--- config.mk ---
export PLATFORM = asap7
export DESIGN_NAME = alu_sequencer
export DESIGN_NICKNAME = d
export VERILOG_FILES = /design/src/rtl/alu_sequencer.sv
export SDC_FILE = /design/constraint.sdc
export NUM_CORES = 1
export LEC_CHECK = 0
export BUFFER_PORTS_ARGS = -buffer_cell BUFx2_ASAP7_75t_R
export CAP_MARGIN = 15
export CORE_AREA = 1 1 6.8 7
export CORNER = BC
export DETAILED_ROUTE_END_ITERATION = 8
export DIE_AREA = 0 0 7.8 8
export PLACE_DENSITY_LB_ADDON = 0.15
export SYNTH_ARGS = -nofsm -noshare
export SYNTH_HDL_FRONTEND = slang
export SYNTH_SLANG_ARGS = --single-unit
export TNS_END_PERCENT = 100
--- constraint.sdc ---
# times in ps, capacitances in fF
create_clock -name clk -period 370 [get_ports clk]
set_input_delay 37 -clock clk [delete_from_list [all_inputs] [get_ports clk]]
set_output_delay 37 -clock clk [all_outputs]
set_load 3 [all_outputs]
--- src/rtl/alu_sequencer.sv ---
// alu_sequencer: command sequencer driving an external 4-bit ALU.
// It loads the operands, runs the ALU, captures the result and presents it
// with a valid/ready handshake. A reuse command skips the operand loads.
// Optional feature macro: ALU_SEQ_MUL_EN. When it is defined, opcode 11
// (multiply) is sequenced. When it is undefined, opcode 11 is rejected
// with rsp_err.
module alu_sequencer (
  input  logic       clk,
  input  logic       reset_n,
  input  logic       cmd_valid,
  output logic       cmd_ready,
  input  logic [3:0] cmd_a,
  input  logic [3:0] cmd_b,
  input  logic [1:0] cmd_op,
  input  logic       cmd_reuse,
  output logic       rsp_valid,
  input  logic       rsp_ready,
  output logic [3:0] rsp_result,
  output logic       rsp_err,
  output logic [3:0] alu_a,
  output logic [3:0] alu_b,
  output logic       alu_load1,
  output logic       alu_load2,
  output logic       alu_run,
  output logic [1:0] alu_op,
  input  logic [3:0] alu_c,
  output logic       busy
);

  typedef enum logic [2:0] {
    IDLE = 3'd0,
    LD_A = 3'd1,
    LD_B = 3'd2,
    EXEC = 3'd3,
    CAPT = 3'd4,
    DONE = 3'd5
  } state_t;

  state_t state, state_next;
  logic   operands_valid;
  logic   xfer;
  logic   op_blocked;
  logic   cmd_err;

`ifdef ALU_SEQ_MUL_EN
  assign op_blocked = 1'b0;
`else
  assign op_blocked = (cmd_op == 2'b11);
`endif

  // A command is accepted only in IDLE. It is rejected when it asks to
  // reuse operands that were never loaded, or when it asks for an opcode
  // that this build does not support.
  assign xfer    = cmd_valid && (state == IDLE);
  assign cmd_err = (cmd_reuse && !operands_valid) || op_blocked;

  // State register
  always_ff @(posedge clk) begin
    if (!reset_n) state <= IDLE;
    else          state <= state_next;
  end

  // Command capture, result capture and the operands-loaded flag
  always_ff @(posedge clk) begin
    if (!reset_n) begin
      alu_a          <= '0;
      alu_b          <= '0;
      alu_op         <= '0;
      rsp_result     <= '0;
      rsp_err        <= 1'b0;
      operands_valid <= 1'b0;
    end else begin
      if (xfer) begin
        alu_a   <= cmd_a;
        alu_b   <= cmd_b;
        alu_op  <= cmd_op;
        rsp_err <= cmd_err;
      end
      if (state == CAPT) rsp_result <= alu_c;
      if (state == LD_B) operands_valid <= 1'b1;
    end
  end

  // Next-state logic and Moore outputs; the strobes are one cycle each
  always_comb begin
    state_next = state;
    cmd_ready  = 1'b0;
    busy       = 1'b1;
    rsp_valid  = 1'b0;
    alu_load1  = 1'b0;
    alu_load2  = 1'b0;
    alu_run    = 1'b0;
    case (state)
      IDLE: begin
        cmd_ready = 1'b1;
        busy      = 1'b0;
        if (cmd_valid) begin
          if (cmd_err)        state_next = DONE;
          else if (cmd_reuse) state_next = EXEC;
          else                state_next = LD_A;
        end
      end
      LD_A: begin
        alu_load1  = 1'b1;
        state_next = LD_B;
      end
      LD_B: begin
        alu_load2  = 1'b1;
        state_next = EXEC;
      end
      EXEC: begin
        alu_run    = 1'b1;
        state_next = CAPT;
      end
      CAPT: state_next = DONE;
      DONE: begin
        rsp_valid = 1'b1;
        if (rsp_ready) state_next = IDLE;
      end
      default: state_next = IDLE;
    endcase
  end

endmodule
* After elaboration in Yosys (flattened, before gate mapping)
Cells that the tools add are included.
** Word-level totals
- Memories :: 0
- Memory bits (writable) :: 0
- Latch bits :: 0
- Bits in registers :: 19
- Word-level logic and storage cells :: 32
- ROM bits :: 0
- Input port bits :: 19
** Cells by class
- Add/subtract/negate cells :: 0
- Equal/unequal tests :: 8
- Bitwise logic cells :: 0
- Reduce and logical (&&, ||, !) cells :: 6
- Multipliers :: 0
- Muxes and demuxes :: 11
- Order comparisons :: 0
- Divide/modulo/power cells :: 0
- Shift operators :: 0
** Operators by type and width (count)
- $pmux W3 S6 :: 1
- $mux W3 :: 3
- $eq A3 B2 Y1 const B :: 2
- $eq A3 B3 Y1 const B :: 2
- $mux W1 :: 6
- $ne A2 B2 Y1 const B :: 2
- $eq A3 B1 Y1 const B :: 1
- $logic_not A3 Y1 :: 1
- $eq A2 B2 Y1 const B :: 1
- $logic_and A1 B1 Y1 :: 2
- $mux W2 :: 1
- $reduce_and A2 Y1 :: 1
- $logic_not A1 Y1 :: 1
- $logic_or A1 B1 Y1 :: 1

* Longest topological paths before layout
Gate-level depths: netlist (run 1).
- Word-level depth :: 6
- Mapped depth :: 5

* Worst setup path after synthesis (run 1)
OpenSTA, ideal clock, no wires.
- Kind :: register to register
- Start point :: register state[1]
- End point :: register alu_a[0]
- Buffers on the path :: 2
- Setup slack :: 224.8 ps
- Period minus slack after synthesis :: 145.2 ps
- Arrival time :: 130.0 ps
- Required time :: 354.8 ps
- Setup time :: 15.2 ps
- Cell stages (with the launch flop) :: 6
- Cell sequence :: DFFHQNx1 BUFx6f AND4x2 BUFx6f OR2x2 OA211x2
** Between the ends
- Cells in the longest elaborated chain, start to end :: 2
** Ends and longest elaborated chain
- from (decl) :: RTL line 39 : state_t state, state_next;
- from (signal assigned) :: RTL line 60 : else state <= state_next;
- $logic_not A3 Y1 :: RTL line 54 : assign xfer = cmd_valid && (state == IDLE);
- $logic_and A1 B1 Y1 :: RTL line 54
- to (signal assigned) :: RTL line 74 : alu_a <= cmd_a;
- to (decl) :: RTL line 20 : output logic [3:0] alu_a,
Every way passes these cells.
A chain may end at the register's enable or synchronous reset.

* Worst setup path in the final report (run 1)
- Start point :: register state[2]
- End point :: output alu_run
** Between the ends
- Cells in the longest elaborated chain, start to end :: 2
** Ends and longest elaborated chain
- $eq A3 B2 Y1 :: RTL line 93 : case (state)
- $mux W1 :: RTL line 93
- to (decl) :: RTL line 24 : output logic alu_run,
Every way passes these cells.

==> results of run 1 <==
## cell usage after synthesis (all sizes together), types with 2 or more instances
cell,count,share of area [%]
OA21,4,3.2
OR3,6,4.2
AND3,3,2.0
OAI21,2,1.8
NOR2,2,1.4
OA211,18,16
INV,21,7.4
AND4,2,1.7
BUF,5,4.6
NAND2,3,2.5
OR2,10,7.2
DFFHQN,19,43
## layout make-up
cell class | instances | area, sq um | share of cell area, %
clock buffers | 4 | 0.292 | 1.75
well taps | 42 | 1.22 | 7.36
multi-input cells | 53 | 5.80 | 34.9
repair buffers | 39 | 2.84 | 17.1
flip-flops and latches | 19 | 5.54 | 33.3
inverters | 21 | 0.948 | 5.69
## registers in the layout (all words and copies together), names as in the netlist
name	count
alu_b	4
alu_op	2
rsp_result	4
state	3
alu_a	4
operands_valid	1
rsp_err	1
## cells by family after synthesis
logic type,Yosys count,synth area share (%)
buffers and inverters,26,12.0
AOI/OAI and AO/OA,26,23.8
DFF,19,43.0
and+or+nand+nor,27,21.3
## path summary, 6_finish.rpt
check,from,to,cells past startpoint
hold reg to reg,operands_valid,operands_valid,2
setup / recovery,state[2],alu_run,4
hold / removal,cmd_b[3],alu_b[3],2
setup reg to reg,state[2],alu_op[1],3
## metal layers
layer  routed length [microns]  vias up  share of wire (%)  GRT usage (%)
M1                           -      402                  -              -
M6                           0        0                  0              0
M2                         100      456                 42           11.6
M5                          17        0                7.1           2.91
M7                           0        -                  0              0
M3                          94       62                 39           7.98
M4                          27       21                 11           2.44
## stage by stage
step	setup slack, ps	area [sq um]
4_1_cts	145	16.7
3_3_place_gp	188	16.4
3_5_place_dp	186	16.4
2_1_floorplan	225	12.9
6_report	146	16.7
5_1_grt	139	16.7
## critical path: stages, from the launching register on
cell and delay (ps):
DFFHQNx1 75, INVx1 24, OR3x2 29, INVx1 7, BUFx2 16
## power by group through the flow
stage,registers [mW],clock network [mW],logic (mW)
6_report,0.110,0.0377,0.0968
5_1_grt,0.111,0.0410,0.101
4_1_cts,0.110,0.0389,0.0978
3_5_place_dp,0.113,0,0.0975
3_3_place_gp,0.113,0,0.0973
2_1_floorplan,0.107,0,0.0843
==> results_tabular.tex, run 1 <==
\begin{tabular}{lr}
\hline
Metric & Value \\
\hline
\multicolumn{2}{l}{\textbf{Outcome}} \\
\quad Status & finished, final reports clean \\
\multicolumn{2}{l}{\textbf{Place}} \\
\quad Number of placed cells counting well taps & approximately 170 \\
\quad Total of buffers placed on input and output ports & 39 \\
\quad Placer congestion estimate & 0.487 \\
\quad HPWL after detailed placement & around 180 microns \\
\multicolumn{2}{l}{\textbf{Clocking}} \\
\quad Post-CTS Setup Bufs & 0 \\
\quad Cts bufs inserted & 3 \\
\quad CTS max path bufs & 2 \\
\quad Count of cells resized by post-cts repair & 0 \\
\quad Buffer cell driving the clock tree root & BUFx2 \\
\quad Clock insertion delay at the later pin of the skew report & 33 ps \\
\quad Worst-path clk slew & 24 ps \\
\quad Quantity of hold-fixing buffers added after cts & 0 \\
\quad Clock net sink count & 19 \\
\quad H-tree depth reported by CTS & 1 \\
\quad CTS tree & done \\
\multicolumn{2}{l}{\textbf{Power and ir drop}} \\
\quad Pwr/cell area & 14700 nW/um\^{}2 \\
\quad Worst IR drop on VDD & between 6 and 7 mV \\
\quad Switching part of the total & 33.2\% \\
\quad Leakage power total & roughly 10 nW \\
\quad Logic gate share of total power & 39.6\% \\
\quad Overall power & 0.245 mW \\
\quad Internal Pwr Total & 0.163 mW \\
\quad Sequential Power Share & 45.0\% \\
\quad Switching pwr & 0.0812 mW \\
\quad Clock power frac & 15.4\% \\
\multicolumn{2}{l}{\textbf{Layout}} \\
\quad Most common library cell in the layout ignoring fill and taps & BUFx2 \\
\quad Ant. Diodes & 0 \\
\quad Commonest cells after routing, fill and taps aside & BUFx2, INVx1, DFFHQNx1 \\
\quad Utilization of the core after routing & about half \\
\quad Filler-free cell count of the finished design & 178 \\
\quad Final \#Nets & 156 \\
\quad Filler cell count & around 180 \\
\quad Fraction of layout cells with a size suffix above 1 & 58.8\% \\
\quad Layout overhead on the synthesized area & 29.2\% \\
\multicolumn{2}{l}{\textbf{Route}} \\
\quad Routed vias/inst & approximately 5.3 \\
\quad DRT antenna net count & 0 \\
\quad Routed Wire Length & 240 microns \\
\quad DRT Pass-1 Iters & 3 \\
\quad Initial DRC Count & 13 \\
\quad Wirelength per Cell & about 1.3 microns \\
\quad DRC violation count after routing & 0 \\
\quad Via count & between 900 and 1000 \\
\multicolumn{2}{l}{\textbf{Timing}} \\
\quad Least-Margin Pin Slew & 85.9 ps \\
\quad Setup-failing EPs final & 0 \\
\quad Period utilization & about three fifths \\
\quad Final-report max-slew violation count & 0 \\
\quad Unrepaired setup endpoints after global routing & false \\
\quad Min Clock Period, post-route & 224 ps \\
\quad Worst Hold Slack & 21.4 ps \\
\quad Maximum achievable frequency & 4.46 GHz \\
\quad Final-report hold violation count & 0 \\
\quad Clock skew after layout & approximately 2.7 ps \\
\quad Worst slew slack as a fraction of its limit & between 70 and 80\% \\
\quad Final sum of negative setup slack & 0 ps \\
\multicolumn{2}{l}{\textbf{Hold path}} \\
\quad Classification of the worst-slack hold path & input pin to flop \\
\multicolumn{2}{l}{\textbf{Worst setup path}} \\
\quad FF-to-FF setup slack & 194 ps \\
\quad Data arrival time of the worst path & between 150 and 200 ps \\
\quad Worst-path fanout max & 14 \\
\quad Critical path start-end classification & flop to output pin \\
\quad CP startpoint kind & flop \\
\quad Worst endpoint required time & 333 ps \\
\quad Kind of end point of the critical path & output pin \\
\multicolumn{2}{l}{\textbf{Logic synthesis}} \\
\quad Post-synthesis register bit count & 19 \\
\quad Mapped cell area & around 13 sq um \\
\quad Synth async-reset ratio & 0\% \\
\quad Library cells used by synthesis & 22 \\
\quad Instance count of the mapped netlist & 98 \\
\quad YS warnings & 1 \\
\quad Sequential fraction of the synthesis area & a little over two fifths \\
\quad Most instantiated flip-flop cell in the synthesis netlist & DFFHQNx1 \\
\quad Net count after synthesis & between 100 and 150 \\
\quad Synthesized area per cell & 0.132 sq um \\
\multicolumn{2}{l}{\textbf{GRT}} \\
\quad GRT Util Overall & roughly 5.0\% \\
\quad Global-route wire length before repair & approximately 400 microns \\
\quad Vias in the first global route & 951 \\
\quad Congestion Overflow GR & 0 \\
\quad Largest net degree at the start of global routing & 20 \\
\multicolumn{2}{l}{\textbf{Floorplanning}} \\
\quad Die extent in x & 7.80 microns \\
\quad Effective utilization at floorplan & between 30\% and 40\% \\
\quad I/O pin cnt & 40 \\
\quad Core area & 32.5 sq um \\
\quad Vertical die dimension & approximately 8 microns \\
\quad Placement row count & 21 \\
\quad Die Area & between 60 and 70 sq um \\
\multicolumn{2}{l}{\textbf{Job}} \\
\quad Max-Cap Viols & 0 \\
\hline
\end{tabular}
No activity file was read; power rests on OpenSTA's default activity.
==> inputs of run 2 (changes only) <==
==> constraint.sdc (replaced) <==
# times in ps, capacitances in fF
create_clock -name clk -period 190 [get_ports clk]
set_input_delay 19 -clock clk [delete_from_list [all_inputs] [get_ports clk]]
set_output_delay 19 -clock clk [all_outputs]
set_load 3 [all_outputs]
==> run 2 against run 1 <==
  * Cell count grew 1.7%
  * Non-clock buffer count increased by 3
  * Critical path type unchanged
  * Setup slack got worse by 140 ps
  * Sequential cell count stayed put
  * Largest power group is now combinational cells
  * Power grew 97%
  * Clock skew shrank 0.54 ps
  * Via count up 1.7%
  * Clock-buffer cell count is the same
  * Design area rose by 1.9%
  * Global-route usage fell by 0.072 points
==> results_tabular.tex, run 2 (synthesis results as in run 1) <==
\begin{tabular}{lr}
\hline
Metric & Value \\
\hline
\multicolumn{2}{l}{\textbf{Outcome}} \\
\quad Status & finished, final reports clean \\
\multicolumn{2}{l}{\textbf{Place}} \\
\quad Total of buffers placed on input and output ports & 39 (unchanged) \\
\quad Placer congestion estimate & 0.479 (-1.7\%) \\
\quad Area post-placement & 16.6 sq um (+1.6\%) \\
\quad HPWL after detailed placement & 187 microns (+1.4\%) \\
\quad Pre-CTS worst setup slack & 42.8 ps (-143 ps) \\
\multicolumn{2}{l}{\textbf{Power and ir drop}} \\
\quad Leakage power total & 10.4 nW (+4.2\%) \\
\quad Internal Pwr Total & 0.324 mW (+98\%) \\
\quad Worst IR drop on VDD & 15.1 mV (+130\%) \\
\quad Sequential Power Share & 41.4\% (-3.6 points) \\
\quad Pwr/cell area & 28500 nW/um\^{}2 (+94\%) \\
\quad Switching part of the total & 32.9\% (-0.27 points) \\
\quad Switching pwr & 0.159 mW (+96\%) \\
\quad Clock power frac & 15.1\% (-0.3 points) \\
\quad Logic gate share of total power & 43.5\% (+3.9 points) \\
\multicolumn{2}{l}{\textbf{Timing}} \\
\quad Min Clock Period, post-route & 183 ps \\
\quad Final-report hold violation count & 0 (unchanged) \\
\quad Least-Margin Pin Slew & 46.4 ps (-39.4 ps) \\
\quad Slack of the critical path & 7.38 ps (-139 ps) \\
\quad Final sum of negative setup slack & 0 ps (unchanged) \\
\quad Clock skew after layout & 2.20 ps (-0.545 ps) \\
\quad Setup-failing EPs final & 0 (unchanged) \\
\quad Unrepaired setup endpoints after global routing & false \\
\quad Worst Hold Slack & 3.98 ps (-17.4 ps) \\
\quad Maximum achievable frequency & 5.48 GHz \\
\quad Period utilization & 96.1\% \\
\quad Worst slew slack as a fraction of its limit & 85.5\% (+12 points) \\
\quad Final-report max-slew violation count & 0 (unchanged) \\
\multicolumn{2}{l}{\textbf{GRT}} \\
\quad Congestion Overflow GR & 0 (unchanged) \\
\quad Global-route wire length before repair & 403 microns (+0.75\%) \\
\quad Largest net degree at the start of global routing & 20 (unchanged) \\
\quad GRT Util Overall & 4.88\% (-0.072 points) \\
\quad Vias in the first global route & 991 (+4.2\%) \\
\multicolumn{2}{l}{\textbf{Layout}} \\
\quad Final \#Nets & 159 (+1.9\%) \\
\quad Registers with the most flip-flops & alu\_a: 4 flops, alu\_b: 4 flops, rsp\_result: 4 flops \\
\quad Most common library cell in the layout ignoring fill and taps & BUFx2 \\
\quad Commonest cells after routing, fill and taps aside & BUFx2, INVx1, DFFHQNx1 \\
\quad Layout overhead on the synthesized area & 31.7\% \\
\quad Ant. Diodes & 0 (unchanged) \\
\quad Post-route cell area & 17.0 sq um (+1.9\%) \\
\quad Fraction of layout cells with a size suffix above 1 & 59.7\% (+0.89 points) \\
\multicolumn{2}{l}{\textbf{Floorplanning}} \\
\quad Effective utilization at floorplan & 39.7\% (unchanged) \\
\quad Core area & 32.5 sq um (unchanged) \\
\quad I/O pin cnt & 40 (unchanged) \\
\quad Placement row count & 21 (unchanged) \\
\quad Vertical die dimension & 8 microns (unchanged) \\
\quad Die Area & 62.4 sq um (unchanged) \\
\quad Die extent in x & 7.80 microns (unchanged) \\
\multicolumn{2}{l}{\textbf{Clocking}} \\
\quad CTS tree & done \\
\quad Quantity of hold-fixing buffers added after cts & 0 (unchanged) \\
\quad Post-CTS Setup Bufs & 0 (unchanged) \\
\quad Clock insertion delay at the later pin of the skew report & 33 ps (about the same) \\
\quad CTS max path bufs & 2 (unchanged) \\
\quad Worst-path clk slew & 23 ps (about the same) \\
\quad Clock net sink count & 19 (unchanged) \\
\quad Cts bufs inserted & 3 (unchanged) \\
\quad H-tree depth reported by CTS & 1 (unchanged) \\
\quad Buffer cell driving the clock tree root & BUFx2 \\
\multicolumn{2}{l}{\textbf{Worst setup path}} \\
\quad Biggest cell delay along the critical path & 45 ps (-31 ps) \\
\quad Buf+Inv Stages, Crit Path & 4 (+1) \\
\quad Worst endpoint required time & 171 ps (-162 ps) \\
\quad Critical path start-end classification & flop to output pin \\
\quad Cell seen most often among critical-path stages & INVx1 \\
\quad Top Family by Delay on Critical Path & buffers and inverters \\
\quad Kind of end point of the critical path & output pin \\
\quad CP startpoint kind & flop \\
\quad Data arrival time of the worst path & 164 ps (-23 ps) \\
\quad Worst-path cell chain & BUFx6f -> INVx1 -> OR3x2 -> INVx1 -> BUFx2 \\
\quad Worst-path fanout max & 13 (-1) \\
\quad Slowest cell on the critical path & DFFHQNx1 \\
\multicolumn{2}{l}{\textbf{Route}} \\
\quad DRT antenna net count & 0 (unchanged) \\
\quad DRC violation count after routing & 0 (unchanged) \\
\quad Routed vias/inst & 5.29 (about the same) \\
\quad DRT Pass-1 Iters & 2 (-1) \\
\quad Initial DRC Count & 37 (+24) \\
\quad Wirelength per Cell & 1.31 microns (-2.5\%) \\
\quad Via count & 957 (+1.7\%) \\
\quad Routed Wire Length & 238 microns (-0.83\%) \\
\multicolumn{2}{l}{\textbf{Job}} \\
\quad Max-Cap Viols & 0 (unchanged) \\
\multicolumn{2}{l}{\textbf{Hold path}} \\
\quad Classification of the worst-slack hold path & input pin to flop \\
\hline
\end{tabular}
==> run 2: cell types whose count changed in the layout (fill, tap and decap cells not counted) <==
cell	before	now
BUFx3	0	2
BUFx6f	0	1
==> run 2: stage by stage <==
| stage | utilization, % | cells | power (mW) |
|---|---|---|---|
| global placement | 51.2 | 177 | 0.416 |
| detailed placement | 51.2 | 177 | 0.416 |
| floorplan | - | 98 | 0.372 |
| CTS | 52.1 | 181 | 0.485 |
| finish | 52.3 | 181 | 0.483 |
| global route | 52.3 | 181 | 0.501 |
==> run 2: final timing paths <==
kind | startpoint | endpoint | slack (ps) | depth (start not counted)
hold reg to reg | operands_valid | operands_valid | 51 | 2
hold / removal | cmd_a[1] | alu_a[1] | 4 | 2
setup reg to reg | state[2] | alu_a[2] | 49 | 5
setup / recovery | state[2] | alu_run | 7 | 5
==> run 2: per-layer routing <==
layer | vias to the layer above | GRT usage, % | part of all wire, % | routed length [microns]
M6 | 0 | 0 | 0 | 0
M7 | - | 0 | 0 | 0
M5 | 0 | 2.58 | 7.1 | 17
M1 | 408 | - | - | -
M4 | 20 | 2.64 | 12 | 29
M3 | 57 | 8.03 | 41 | 97
M2 | 472 | 11.2 | 39 | 93
==> run 2: layout make-up <==
type	count	area, sq um
multi-input combinational	53	5.80
clock buffer	4	0.292
inverter	21	0.948
timing repair buffer	42	3.16
sequential	19	5.54
tap	42	1.22
fill	179	15.5
==> run 2: power by group through the flow <==
stage               combinational, mW  sequential [mW]  clock (mW)
floorplan                       0.164            0.208           0
detailed placement              0.210            0.206           0
CTS                             0.211            0.200      0.0744
global placement                0.210            0.206           0
finish                          0.210            0.200      0.0727
global route                    0.221            0.201      0.0786
==> run 2: timing repair <==
| item | 4_1_cts | 5_1_grt |
|---|---|---|
| resized for setup | 0 | 2 |
| hold endpoints to repair | 0 | 0 |
| setup endpoints to repair | 0 | 1 |
==> run 2: worst register-to-register path, stage delays in order (launching register included) <==
cell and delay (ps):
DFFHQNx1 44, BUFx6f 21, NAND3x2 21, INVx3 9, NAND2x2 16, OA211x2 25
==> inputs of run 3 (changes only) <==
--- a/config.mk
+++ b/config.mk
@@ -7,10 +7,10 @@
 export LEC_CHECK = 0
 export BUFFER_PORTS_ARGS = -buffer_cell BUFx2_ASAP7_75t_R
 export CAP_MARGIN = 15
-export CORE_AREA = 1 1 6.8 7
+export CORE_AREA = 1 1 7.7 7.9
 export CORNER = BC
 export DETAILED_ROUTE_END_ITERATION = 8
-export DIE_AREA = 0 0 7.8 8
+export DIE_AREA = 0 0 8.7 8.9
 export PLACE_DENSITY_LB_ADDON = 0.15
 export SYNTH_ARGS = -nofsm -noshare
 export SYNTH_HDL_FRONTEND = slang
==> run 3 against run 2 <==
  * Global-route usage shrank 0.37 points
  * Clock skew down 0.13 ps
  * Clock power up 3%
  * Sequential share of layout area shrank 0.44 points
  * Via count is 1.5% higher
  * Critical path type unchanged
  * Routed wire length is 13% higher
  * Largest power group unchanged
  * Fmax is 0.54% higher
  * Sequential cell count unchanged
  * Critical endpoint unchanged
==> results_tabular.tex, run 3 (synthesis results as in run 1) <==
\begin{tabular}{lr}
\hline
Metric & Value \\
\hline
\multicolumn{2}{l}{\textbf{Outcome}} \\
\quad Status & finished, final reports clean \\
\multicolumn{2}{l}{\textbf{Clocking}} \\
\quad Clock insertion delay at the later pin of the skew report & 33 ps (about the same) \\
\quad CTS max path bufs & 2 (unchanged) \\
\quad Post-CTS Setup Bufs & 0 (unchanged) \\
\quad Quantity of hold-fixing buffers added after cts & 0 (unchanged) \\
\quad Cts bufs inserted & 3 (unchanged) \\
\quad Buffer cell driving the clock tree root & BUFx2 \\
\quad Count of cells resized by post-cts repair & 0 (unchanged) \\
\quad H-tree depth reported by CTS & 1 (unchanged) \\
\quad Worst-path clk slew & 24 ps (about the same) \\
\quad CTS tree & done \\
\quad Clock net sink count & 19 (unchanged) \\
\multicolumn{2}{l}{\textbf{Timing}} \\
\quad Final-report max-slew violation count & 0 (unchanged) \\
\quad Final sum of negative setup slack & 0 ps (unchanged) \\
\quad Clock skew after layout & 2.07 ps (-0.133 ps) \\
\quad Least-Margin Pin Slew & 44.1 ps (-2.33 ps) \\
\quad Final-report hold violation count & 0 (unchanged) \\
\quad Worst slew slack as a fraction of its limit & 86.2\% (+0.73 points) \\
\quad Period utilization & 95.6\% (-0.52 points) \\
\quad Maximum achievable frequency & 5.51 GHz (+0.54\%) \\
\quad Unrepaired setup endpoints after global routing & false \\
\quad Setup-failing EPs final & 0 (unchanged) \\
\quad Slack of the critical path & 8.36 ps (+0.986 ps) \\
\quad Min Clock Period, post-route & 182 ps (-0.986 ps) \\
\multicolumn{2}{l}{\textbf{Job}} \\
\quad Max-Cap Viols & 0 (unchanged) \\
\multicolumn{2}{l}{\textbf{Place}} \\
\quad Total of buffers placed on input and output ports & 39 (unchanged) \\
\quad HPWL after detailed placement & 206 microns (+9.8\%) \\
\quad Pre-CTS worst setup slack & 43.5 ps (+0.738 ps) \\
\quad Placer congestion estimate & 0.485 (+1.3\%) \\
\multicolumn{2}{l}{\textbf{Route}} \\
\quad Wirelength per Cell & 1.42 microns (+7.8\%) \\
\quad Via count & 971 (+1.5\%) \\
\quad DRT antenna net count & 0 (unchanged) \\
\quad Routed Wire Length & 268 microns (+13\%) \\
\quad Initial DRC Count & 14 (-62\%) \\
\quad Wire length on M2 & 118 microns (+27\%) \\
\quad Routed vias/inst & 5.14 (-2.8\%) \\
\quad DRC violation count after routing & 0 (unchanged) \\
\quad Wire length on M4 & 21 microns (-28\%) \\
\quad DRT Pass-1 Iters & 2 (unchanged) \\
\quad Detailed-routed wire length on M3 & 105 microns (+8.2\%) \\
\multicolumn{2}{l}{\textbf{GRT}} \\
\quad Vias in the first global route & 968 (-2.3\%) \\
\quad Largest net degree at the start of global routing & 20 (unchanged) \\
\quad GRT Util Overall & 4.52\% (-0.37 points) \\
\quad Global-route wire length before repair & 433 microns (+7.4\%) \\
\quad Congestion Overflow GR & 0 (unchanged) \\
\multicolumn{2}{l}{\textbf{Layout}} \\
\quad Final \#Nets & 159 (unchanged) \\
\quad Commonest cells after routing, fill and taps aside & BUFx2, INVx1, DFFHQNx1 \\
\quad Layout overhead on the synthesized area & 33.5\% \\
\quad Fraction of layout cells with a size suffix above 1 & 59.7\% (unchanged) \\
\quad Registers with the most flip-flops & alu\_a: 4 flops, alu\_b: 4 flops, rsp\_result: 4 flops \\
\quad Most common library cell in the layout ignoring fill and taps & BUFx2 \\
\quad Ant. Diodes & 0 (unchanged) \\
\multicolumn{2}{l}{\textbf{Floorplanning}} \\
\quad Die extent in x & 8.70 microns (+12\%) \\
\quad Vertical die dimension & 8.90 microns (+11\%) \\
\quad Placement row count & 25 (+19\%) \\
\quad I/O pin cnt & 40 (unchanged) \\
\quad Die Area & 77.4 sq um (+24\%) \\
\quad Core area & 44.8 sq um (+38\%) \\
\quad Effective utilization at floorplan & 28.7\% (-11 points) \\
\multicolumn{2}{l}{\textbf{Worst setup path}} \\
\quad Data arrival time of the worst path & 163 ps (about the same) \\
\quad Worst-path fanout max & 13 (unchanged) \\
\quad FF-to-FF setup slack & 52 ps (+3 ps) \\
\quad Kind of end point of the critical path & output pin \\
\quad Critical path start-end classification & flop to output pin \\
\quad CP startpoint kind & flop \\
\quad Worst endpoint required time & 171 ps (about the same) \\
\multicolumn{2}{l}{\textbf{Hold path}} \\
\quad Classification of the worst-slack hold path & input pin to flop \\
\multicolumn{2}{l}{\textbf{Power and ir drop}} \\
\quad Worst IR drop on VDD & 3.96 mV (-74\%) \\
\quad Leakage power total & 10.4 nW (unchanged) \\
\quad Pwr/cell area & 28200 nW/um\^{}2 (-0.82\%) \\
\quad Overall power & 0.486 mW (+0.55\%) \\
\hline
\end{tabular}
==> run 3: power by group <==
group | leakage, nW | switching (mW) | total (mW) | internal [mW]
clock | 0.174 | 0.0465 | 0.0747 | 0.0282
combinational | 7.15 | 0.107 | 0.211 | 0.105
sequential | 3.08 | 0.00851 | 0.200 | 0.191
total | 10.4 | 0.162 | 0.486 | 0.324
==> run 3: path summary, 6_finish.rpt <==
path,from,cells after the start,end
min,cmd_a[2],2,alu_a[2]
max,state[2],5,alu_run
min reg2reg,operands_valid,2,operands_valid
max reg2reg,state[1],5,alu_b[0]
==> run 3: worst max-delay path, stage by stage (launching register included) <==
cell      delay [ps]
DFFHQNx1          44
BUFx6f            20
INVx1             13
OR3x2             27
INVx1              7
BUFx2             16
==> run 3: routing by layer <==
layer  share of wire (%)  track usage [%]
M7                     0                0
M4                   7.8             1.53
M5                   8.2             3.46
M6                     0                0
M2                    44             9.78
M3                    39             7.60
==> run 3: area by class of cell <==
class                      count  area, sq um
fill                         264         27.6
multi-input combinational     53         5.80
sequential                    19         5.54
timing repair buffer          42         3.16
tap                           50         1.46
inverter                      21        0.948
clock buffer                   4        0.292
==> run 3: stage by stage <==
step | std cells | utilization, % | hold WS, ps | area, sq um
CTS | 189 | 38.2 | 2.48 | 17.1
finish | 189 | 38.4 | 3.57 | 17.2
floorplan | 98 | - | 23.4 | 12.9
detailed placement | 185 | 37.6 | 41.6 | 16.9
global route | 189 | 38.4 | 1.16 | 17.2
global placement | 185 | 37.6 | 41.6 | 16.9
